--- config.mk ---
export PLATFORM = ihp-sg13g2
export DESIGN_NAME = fc_argmax
export DESIGN_NICKNAME = d
export VERILOG_FILES = /design/src/rtl/fc_argmax.sv
export SDC_FILE = /design/constraint.sdc
export NUM_CORES = 2
export LEC_CHECK = 0
export BUFFER_PORTS_ARGS = -buffer_cell sg13g2_buf_4
export CAP_MARGIN = 5
export CELL_PAD_IN_SITES_DETAIL_PLACEMENT = 1
export CELL_PAD_IN_SITES_GLOBAL_PLACEMENT = 2
export CORE_MARGIN = 17
export CORE_UTILIZATION = 41
export CTS_BUF_LIST = sg13g2_buf_8
export CTS_CLUSTER_DIAMETER = 40
export CTS_CLUSTER_SIZE = 5
export DETAILED_ROUTE_END_ITERATION = 8
export GPL_TIMING_DRIVEN = 0
export PLACE_DENSITY_LB_ADDON = 0.1
export SLEW_MARGIN = 40
export SYNTH_ARGS = -nofsm -noshare
export SYNTH_HDL_FRONTEND = slang
export SYNTH_SLANG_ARGS = --single-unit
--- constraint.sdc ---
create_clock -name clk -period 8.5 [get_ports clk]
set_input_delay 1.7 -clock clk [delete_from_list [all_inputs] [get_ports clk]]
set_output_delay 1.7 -clock clk [all_outputs]
set_load 0.01 [all_outputs]
--- src/rtl/fc_argmax.sv ---
// fc_argmax: classifier output stage. It captures one vector of signed FC scores
// and then scans it one class per cycle with a single comparator. The scan keeps
// the best score and the runner-up, and reports the winning class index, the top
// score and its margin over the runner-up.
module fc_argmax #(
  parameter int NUM_CLASSES = 10,
  parameter int DATA_W      = 54,
  parameter int IDX_W       = 4
) (
  input  logic                                       clk,
  input  logic                                       rst,
  input  logic                                       fc_valid,
  input  logic signed [NUM_CLASSES-1:0][DATA_W-1:0]  fc_outputs,
  output logic                                       in_ready,
  output logic                                       busy,
  output logic                                       result_valid,
  output logic        [IDX_W-1:0]                    class_idx,
  output logic signed [DATA_W-1:0]                   max_score,
  output logic        [DATA_W:0]                     margin,
  output logic                                       drop_err
);

  typedef enum logic [1:0] {
    ST_IDLE = 2'd0,
    ST_SCAN = 2'd1,
    ST_DONE = 2'd2
  } state_t;

  // Most-negative score: the runner-up starts here so any real score beats it.
  localparam logic signed [DATA_W-1:0] MIN_VAL  = {1'b1, {(DATA_W-1){1'b0}}};
  // Index of the final class; reaching it closes the scan.
  localparam logic [IDX_W-1:0]         LAST_IDX = IDX_W'(NUM_CLASSES - 1);
  localparam logic [IDX_W:0]           NUM_EXT  = (IDX_W+1)'(NUM_CLASSES);

  state_t                    state_q, state_d;
  logic signed [DATA_W-1:0]  score_q [NUM_CLASSES];
  logic signed [DATA_W-1:0]  score_d [NUM_CLASSES];
  logic signed [DATA_W-1:0]  best_q, best_d;
  logic signed [DATA_W-1:0]  second_q, second_d;
  logic        [IDX_W-1:0]   best_idx_q, best_idx_d;
  logic        [IDX_W-1:0]   scan_idx_q, scan_idx_d;
  logic                      in_ready_q, in_ready_d;
  logic                      busy_q, busy_d;
  logic                      result_valid_q, result_valid_d;
  logic        [IDX_W-1:0]   class_idx_q, class_idx_d;
  logic signed [DATA_W-1:0]  max_score_q, max_score_d;
  logic        [DATA_W:0]    margin_q, margin_d;
  logic                      drop_err_q, drop_err_d;

  logic signed [DATA_W-1:0]  cur_s;
  logic        [DATA_W:0]    best_ext_s;
  logic        [DATA_W:0]    second_ext_s;

  // Select the captured score at the current scan index (one-hot OR mux).
  always_comb begin
    cur_s = {DATA_W{1'b0}};
    for (int j = 0; j < NUM_CLASSES; j++) begin
      cur_s = cur_s | ((scan_idx_q == IDX_W'(j)) ? score_q[j] : {DATA_W{1'b0}});
    end
  end

  // Next-state, scan datapath and result computation.
  always_comb begin
    state_d        = state_q;
    score_d        = score_q;
    best_d         = best_q;
    second_d       = second_q;
    best_idx_d     = best_idx_q;
    scan_idx_d     = scan_idx_q;
    result_valid_d = 1'b0;
    class_idx_d    = class_idx_q;
    max_score_d    = max_score_q;
    margin_d       = margin_q;
    drop_err_d     = drop_err_q;
    best_ext_s     = {(DATA_W+1){1'b0}};
    second_ext_s   = {(DATA_W+1){1'b0}};

    case (state_q)
      ST_IDLE: begin
        if (fc_valid) begin
          for (int j = 0; j < NUM_CLASSES; j++) begin
            score_d[j] = $signed(fc_outputs[j]);
          end
          best_d     = $signed(fc_outputs[0]);
          best_idx_d = {IDX_W{1'b0}};
          second_d   = MIN_VAL;
          scan_idx_d = IDX_W'(1);
          state_d    = ST_SCAN;
        end else begin
          state_d    = ST_IDLE;
        end
      end

      ST_SCAN: begin
        // With a single class the index already points past the array, so nothing is compared.
        if ({1'b0, scan_idx_q} < NUM_EXT) begin
          // Strict compares: on a tie the earlier index keeps the win.
          if (cur_s > best_q) begin
            second_d   = best_q;
            best_d     = cur_s;
            best_idx_d = scan_idx_q;
          end else if (cur_s > second_q) begin
            second_d   = cur_s;
          end else begin
            second_d   = second_q;
          end
        end else begin
          second_d = second_q;
        end
        scan_idx_d = scan_idx_q + IDX_W'(1);

        if (scan_idx_q >= LAST_IDX) begin
          // The subtraction is one bit wider than a score, so best minus second cannot overflow.
          best_ext_s     = {best_d[DATA_W-1], best_d};
          second_ext_s   = {second_d[DATA_W-1], second_d};
          margin_d       = best_ext_s - second_ext_s;
          class_idx_d    = best_idx_d;
          max_score_d    = best_d;
          result_valid_d = 1'b1;
          state_d        = ST_DONE;
        end else begin
          state_d        = ST_SCAN;
        end

        if (fc_valid) begin
          drop_err_d = 1'b1;
        end else begin
          drop_err_d = drop_err_q;
        end
      end

      ST_DONE: begin
        state_d = ST_IDLE;
        if (fc_valid) begin
          drop_err_d = 1'b1;
        end else begin
          drop_err_d = drop_err_q;
        end
      end

      default: begin
        state_d = ST_IDLE;
      end
    endcase

    in_ready_d = (state_d == ST_IDLE);
    busy_d     = (state_d == ST_SCAN) || (state_d == ST_DONE);
  end

  // State, capture and output registers with synchronous reset.
  always_ff @(posedge clk) begin
    if (rst) begin
      state_q        <= ST_IDLE;
      for (int j = 0; j < NUM_CLASSES; j++) begin
        score_q[j] <= {DATA_W{1'b0}};
      end
      best_q         <= {DATA_W{1'b0}};
      second_q       <= {DATA_W{1'b0}};
      best_idx_q     <= {IDX_W{1'b0}};
      scan_idx_q     <= {IDX_W{1'b0}};
      in_ready_q     <= 1'b1;
      busy_q         <= 1'b0;
      result_valid_q <= 1'b0;
      class_idx_q    <= {IDX_W{1'b0}};
      max_score_q    <= {DATA_W{1'b0}};
      margin_q       <= {(DATA_W+1){1'b0}};
      drop_err_q     <= 1'b0;
    end else begin
      state_q        <= state_d;
      score_q        <= score_d;
      best_q         <= best_d;
      second_q       <= second_d;
      best_idx_q     <= best_idx_d;
      scan_idx_q     <= scan_idx_d;
      in_ready_q     <= in_ready_d;
      busy_q         <= busy_d;
      result_valid_q <= result_valid_d;
      class_idx_q    <= class_idx_d;
      max_score_q    <= max_score_d;
      margin_q       <= margin_d;
      drop_err_q     <= drop_err_d;
    end
  end

  assign in_ready     = in_ready_q;
  assign busy         = busy_q;
  assign result_valid = result_valid_q;
  assign class_idx    = class_idx_q;
  assign max_score    = max_score_q;
  assign margin       = margin_q;
  assign drop_err     = drop_err_q;

endmodule
## Yosys cells after proc, flatten, opt, wreduce, memory -nomap -nowiden

Cells that the tools add are included.

| word-level totals | value |
|---|---|
| register bits after elaboration | 775 |
| input port bits | 543 |
| output and inout port bits | 117 |

| cells by class | value |
|---|---|
| add/sub/neg operators | 2 |
| $lt $le $gt $ge | 4 |
| equality and inequality tests | 14 |
| mux-type cells | 31 |
| bitwise logic cells | 10 |
| reduce and logical (&&, ||, !) cells | 11 |

Operator list:

| kind | number |
|---|---|
| $mux 54 | 19 |
| $or 54x54->54 | 9 |
| $pmux 54 s2 | 2 |
| $gt 54x54->1 | 2 |
| $sub 54x54->55 | 1 |
| $eq 4x3->1 const B | 4 |
| $mux 4 | 4 |
| $pmux 4 s2 | 2 |
| $eq 4x2->1 const B | 2 |
| $eq 4x4->1 const B | 2 |
| $reduce_and 2->1 | 4 |
| $add 4x1->4 const B | 1 |
| $eq 2x1->1 const B | 2 |
| $eq 2x2->1 const B | 2 |
| $eq 4x1->1 const B | 1 |
| $ge 4x4->1 const B | 1 |
| $logic_not 2->1 | 2 |
| $logic_not 4->1 | 1 |
| $lt 4x4->1 const B | 1 |
| $pmux 2 s2 | 1 |
| $reduce_or 2->1 | 2 |
| $mux 1 | 2 |
| $mux 2 | 1 |
| $ne 2x2->1 const B | 1 |
| other kinds (3) | 3 |

## Longest topological paths before layout

| depth | value |
|---|---|
| word-level depth | 17 |
| depth in mapped cells | 44 |
| depth with buffers taken out | 27 |

## Least setup slack after synthesis

Ideal clock, no wire load.

| timing path | value |
|---|---|
| path type | register to register |
| from | reg scan_idx_q[2] |
| to | reg margin_q[44] (netlist: margin[44]) |
| library setup time | 124 ps |
| arrival time | 4347 ps |
| required time | 8376 ps |
| slack | 4029 ps |
| stages on the path, launching flop included | 38 |
| period minus slack after synthesis | 4471 ps |
| cells stage by stage | dfrbpq_1 -> buf_8 -> buf_16 -> buf_16 -> buf_16 -> buf_16 -> mux2_1 -> a221oi_1 -> nand4_1 -> buf_4 -> a221oi_1 -> nand4_1 -> or4_1 -> or2_1 -> a221oi_1 -> buf_4 -> or4_1 -> buf_8 -> [2 not listed] -> buf_16 -> a221oi_1 -> buf_4 -> xnor2_1 -> nor3_1 -> and3_2 -> a221oi_1 -> a21oi_1 -> nand4_1 -> a221oi_1 -> nor3_2 -> o21ai_1 -> a21o_1 -> a21oi_2 -> o21ai_1 -> xnor2_1 -> nand2_2 -> a21oi_2 |

| between the ends | value |
|---|---|
| cells in the longest elaborated chain, start to end | 17 |
| elaborated cells between the ends (all ways) | 42 |

Ends and longest elaborated chain:

| element | RTL line | RTL |
|---|---|---|
| start, declared | 41 | `logic [IDX_W-1:0] scan_idx_q, scan_idx_d;` |
| start signal, assigned | 160 | `scan_idx_q <= {IDX_W{1'b0}};` |
| start signal, assigned | 174 | `scan_idx_q <= scan_idx_d;` |
| $eq 4x1->1 / $logic_not 4->1 (equally long branches) | 58 | `cur_s = cur_s \| ((scan_idx_q == IDX_W'(j)) ? score_q[j] : {DATA_W{1'b0}});` |
| $mux 54 | 58 |  |
| $or 54x54->54 (9 in a row) | 58 |  |
| $gt 54x54->1 | 102 | `end else if (cur_s > second_q) begin` |
| $mux 54 | 102 |  |
| $mux 54 | 98 | `if (cur_s > best_q) begin` |
| $mux 54 | 96 | `if ({1'b0, scan_idx_q} < NUM_EXT) begin` |
| $mux 54 | 78 | `case (state_q)` |
| $sub 54x54->55 | 116 | `margin_d = best_ext_s - second_ext_s;` |
| end signal, assigned | 166 | `margin_q <= {(DATA_W+1){1'b0}};` |
| end signal, assigned | 180 | `margin_q <= margin_d;` |
| end, declared | 47 | `logic [DATA_W:0] margin_q, margin_d;` |

Several ways; a longest one is shown, not always the timed one. The select of a mux whose other input is x is not followed.
A chain may end at the register's enable or synchronous reset.

## Final worst setup path

| timing path | value |
|---|---|
| from | reg scan_idx_q[3] |
| to | reg margin_q[53] (netlist: margin[53]) |

The elaborated chain is that of the path after synthesis.

==> impl_metrics.prom <==
# TYPE chip_impl_metric gauge
chip_impl_info{name="ys_top_cells_by_area",value="sg13g2_dfrbpq_1 (43%), sg13g2_nand2_1 (12%), sg13g2_a21oi_1 (9.2%), sg13g2_buf_1 (4.3%), sg13g2_o21ai_1 (3.1%)"} 1
chip_impl_info{name="status",value="finished with violations"} 1
chip_impl_metric{name="gr-total-overflow",unit=""} 0
chip_impl_metric{name="final_area",unit="sq um"} 114000
chip_impl_info{name="cp-start-kind",value="register"} 1
chip_impl_metric{name="total_power_consumption_of_the_routed_design",unit="mW"} 12.3
chip_impl_metric{name="clockBufferDepth",unit=""} 4
chip_impl_info{name="crit_path_frequent_cell",value="sg13g2_buf_1"} 1
chip_impl_metric{name="drt-wirelength-per-cell",unit="microns"} 48.2
chip_impl_metric{name="power-per-cell-area",unit="nW/um^2"} 108
chip_impl_metric{name="viasPerCell",unit=""} 6.60
chip_impl_metric{name="cts_made_buffers",unit=""} 251
chip_impl_info{name="critical_path.endpoint_type",value="register"} 1
chip_impl_metric{name="cts.sink_count",unit=""} 775
chip_impl_metric{name="initial_core_util",unit="%"} 41.2
chip_impl_info{name="clockRootBuffer",value="sg13g2_buf_8"} 1
chip_impl_metric{name="worstPathRequired",unit="ns"} 8.85
chip_impl_metric{name="cts_hold_buf",unit=""} 0
chip_impl_metric{name="worst_margin_pin_slew",unit="ns"} 0.649
chip_impl_metric{name="timing.critical_path.fanout_max",unit=""} 8
chip_impl_metric{name="design.core.area",unit="sq um"} 213000
chip_impl_metric{name="route.detailed.drc",unit=""} 0
chip_impl_metric{name="synth-simple-area-share",unit="%"} 25.0
chip_impl_info{name="tritoncts",value="done"} 1
chip_impl_metric{name="multiplexer_share_of_the_synthesized_area",unit="%"} 2.73
chip_impl_metric{name="max_cap_viols",unit=""} 0
chip_impl_metric{name="final.min_clock_period",unit="ns"} 8.34
chip_impl_metric{name="cts.reportedPaths.clkPinSlew",unit="ns"} 0.03
chip_impl_metric{name="critPathMaxStageDelay",unit="ns"} 0.36
chip_impl_info{name="crit-reg2reg-launch",value="scan_idx_q[3]"} 1
chip_impl_metric{name="drt_wl_total",unit="microns"} 404000
chip_impl_metric{name="gp_congestion",unit=""} 0.622
chip_impl_metric{name="share_of_the_clock_period_used_by_the_worst_path_after_layout",unit="%"} 98.1
chip_impl_metric{name="number_of_antenna_violations_at_the_first_check_in_global_routing",unit=""} 9
chip_impl_info{name="post_synth_most_frequent_cells",value="sg13g2_nand2_1 (1474), sg13g2_a21oi_1 (888), sg13g2_dfrbpq_1 (775)"} 1
chip_impl_info{name="combinational_family_with_the_most_area_after_synthesis",value="simple AND/OR/NAND/NOR gates"} 1
chip_impl_info{name="synthMostInstantiatedCell",value="sg13g2_nand2_1"} 1
chip_impl_metric{name="globalRouteTotalUtil",unit="%"} 20.4
chip_impl_metric{name="area.growth.synth_to_final",unit="%"} 29.5
chip_impl_metric{name="critPathArrivalTime",unit="ns"} 8.69
chip_impl_metric{name="portBuffers",unit=""} 658
chip_impl_metric{name="antenna_violating_nets_post_route",unit=""} 0
chip_impl_metric{name="worst_case_reg_to_reg_path_depth",unit=""} 45
chip_impl_info{name="critical_path.endpoint",value="margin[53]"} 1
chip_impl_metric{name="die_area",unit="sq um"} 247000
chip_impl_metric{name="num_vias",unit=""} 55300
chip_impl_metric{name="place_area",unit="sq um"} 106000
chip_impl_info{name="violations",value="fanout limit"} 1
chip_impl_metric{name="synthDistinctLibCells",unit=""} 42
chip_impl_metric{name="power.ir.vdd_worst",unit="mV"} 3.71
chip_impl_metric{name="postSynthRegisterBits",unit=""} 775
chip_impl_metric{name="detailedRoute.firstIterationViolations",unit=""} 5885
chip_impl_metric{name="post_dp_hpwl",unit="microns"} 347000
chip_impl_metric{name="setup_viol",unit=""} 0
chip_impl_metric{name="die-width",unit="microns"} 497
chip_impl_info{name="r2r_end",value="margin[53]"} 1
chip_impl_metric{name="chip_height",unit="microns"} 497
chip_impl_metric{name="synth-compound-area-share",unit="%"} 17.2
chip_impl_metric{name="h-tree-depth",unit=""} 5
chip_impl_info{name="crit_start",value="scan_idx_q[3]"} 1
chip_impl_metric{name="synth_area",unit="sq um"} 87900
chip_impl_info{name="cell_with_the_largest_stage_delay_on_the_worst_path",value="sg13g2_buf_1"} 1
chip_impl_metric{name="nets",unit=""} 8789
chip_impl_metric{name="fanout_violations",unit=""} 2
chip_impl_metric{name="well_tap_count",unit=""} 0
chip_impl_metric{name="total_leakage_power",unit="nW"} 6090
chip_impl_metric{name="rows",unit=""} 122
chip_impl_metric{name="drive_above_1_share",unit="%"} 15.6
chip_impl_metric{name="maximum_number_of_pins_on_one_net_before_global_route_repair",unit=""} 17
chip_impl_metric{name="clk-insertion-delay-late",unit="ns"} 0.51
chip_impl_metric{name="placed_cells",unit=""} 7982
chip_impl_info{name="ys.flop_type",value="sg13g2_dfrbpq_1"} 1
chip_impl_metric{name="syn_avg_cell_area",unit="sq um"} 14.3
chip_impl_metric{name="max_freq",unit="GHz"} 0.120
chip_impl_metric{name="synthXorXnorAreaFrac",unit="%"} 2.48
chip_impl_metric{name="yosysWarningCount",unit=""} 1
chip_impl_info{name="post-synth-top-area-cell",value="sg13g2_dfrbpq_1"} 1
chip_impl_info{name="min_path_type",value="register to register"} 1
chip_impl_metric{name="timing.reg2reg.setup_slack",unit="ns"} 0.16
chip_impl_metric{name="synth_instances",unit=""} 6147
chip_impl_metric{name="ports",unit=""} 660
chip_impl_metric{name="wire_length_of_the_first_global_routing_pass",unit="microns"} 532000
chip_impl_metric{name="finalMaxSlewViolations",unit=""} 0
chip_impl_metric{name="synth.top_cell.area_share",unit="%"} 43.2
chip_impl_metric{name="grt_pass1_vias",unit=""} 53600
chip_impl_metric{name="slew_headroom",unit="%"} 74.1
chip_impl_metric{name="layoutNonFillerInstCount",unit=""} 8380
chip_impl_metric{name="drt_pre_antenna_iters",unit=""} 6
chip_impl_metric{name="worst_clock_skew",unit="ns"} 0.0358
chip_impl_metric{name="sequential_fraction_of_the_synthesis_area",unit="%"} 43.2
chip_impl_metric{name="timing.final.hold_violations",unit=""} 0
chip_impl_info{name="critical_path_class",value="register to register"} 1
## routing by layer
metal   wire (microns)  track usage [%]  vias up
Metal2          174000             46.1    26600
Metal1               -                -    24900
Metal3          172000             31.6     3512
Metal4           54200             5.54      246
Metal5            2930            0.141        -
## layout by cell type (no fill, tap or decap), types with 7 or more instances in the layout
cell type           n
sg13g2_inv_2       42
sg13g2_nor2b_1     34
sg13g2_buf_1      887
sg13g2_nor4_2      14
sg13g2_nor3_1      78
sg13g2_nand2_1   1474
sg13g2_a21oi_1    888
sg13g2_and2_1     100
sg13g2_mux2_1     130
sg13g2_xor2_1      39
sg13g2_nand4_1     50
sg13g2_nand2b_1    55
sg13g2_a21o_1      75
sg13g2_or3_1       16
sg13g2_nor2_1     286
sg13g2_buf_2      126
sg13g2_buf_8      353
sg13g2_a221oi_1    96
sg13g2_o21ai_1    298
sg13g2_nor4_1      26
sg13g2_or4_1       13
sg13g2_nand3b_1   100
sg13g2_tiehi      775
sg13g2_and3_1      54
sg13g2_buf_4      732
sg13g2_dfrbpq_1   775
sg13g2_buf_16      11
sg13g2_inv_1      210
sg13g2_xnor2_1    111
sg13g2_or2_1       55
sg13g2_and4_1      26
sg13g2_nor2_2       7
sg13g2_a22oi_1    178
sg13g2_nand3_1    242
## metrics by stage
stage	setup WS, ns	hold slack, ns	util [%]	setup TNS, ns
3_5_place_dp	-1.38	0.283	49.7	-33.70
4_1_cts	0.0900	0.291	53.3	0
5_1_grt	-0.0364	0.304	53.3	-0.0364
2_1_floorplan	4.03	0.276	-	0
6_report	0.165	0.286	53.3	0
3_3_place_gp	2.15	0.279	48.3	0
## cells by family (layout without fill, tap and decap cells)
| group | after synthesis | in the layout |
|---|---|---|
| and+or+nand+nor | 2645 | 2645 |
| DFF | 775 | 775 |
| AOI/OAI and AO/OA | 1540 | 1540 |
| other | 1 | 777 |
| xor gates and xnor gates | 150 | 150 |
| muxes | 131 | 131 |
| buffers and inverters | 905 | 2362 |
## layout make-up
type                    count  area (sq um)
inverters                 162           893
repair buffers           1072         12700
clock inverters            91           566
plain buffers             743          7420
multi-input cells        4466         41700
tie cells                 775          5620
diodes                      2          10.9
flip-flops and latches    775         38000
fillers                 15000         99600
clock buffers             294          6930
## power breakdown
group,switching [mW],total [mW],internal [mW]
logic,1.96,3.05,1.09
clock network,1.40,3.97,2.57
registers,0.0954,5.27,5.17
## worst min path at each step
stage,from,end,slack (ns),cells after the start
2_1_floorplan,score_q[350],score_q[350],0.28,2
3_3_place_gp,drop_err,drop_err,0.28,2
3_5_place_dp,margin[51],margin[51],0.28,2
4_1_cts,margin[51],margin[51],0.29,2
5_1_grt,margin[51],margin[51],0.30,2
6_report,margin[51],margin[51],0.29,2
## state kept, by name, summed over array words and instances, names as in the netlist
signal        flops
result_valid      1
drop_err          1
score_q         540
state_q           2
margin           55
class_idx         4
max_score        54
best_q           54
best_idx_q        4
in_ready          1
busy              1
scan_idx_q        4
second_q         54
## worst max-delay path: cells and delay by family (launching register included)
| family | cells | cell delay [ns] |
|---|---|---|
| buf+inv | 21 | 4.14 |
| simple gates | 13 | 2.35 |
| compound gates | 9 | 1.18 |
| xor+xnor | 2 | 0.30 |
| flops | 1 | 0.19 |
## timing repair
action | in CTS | in global routing
setup endpoints to repair | 48 | 25
pin swaps | 4 | 9
gates cloned | 0 | 0
resized for setup | 28 | 29
setup buffers | 4 | 6
Power figures use the tool's default switching activity.
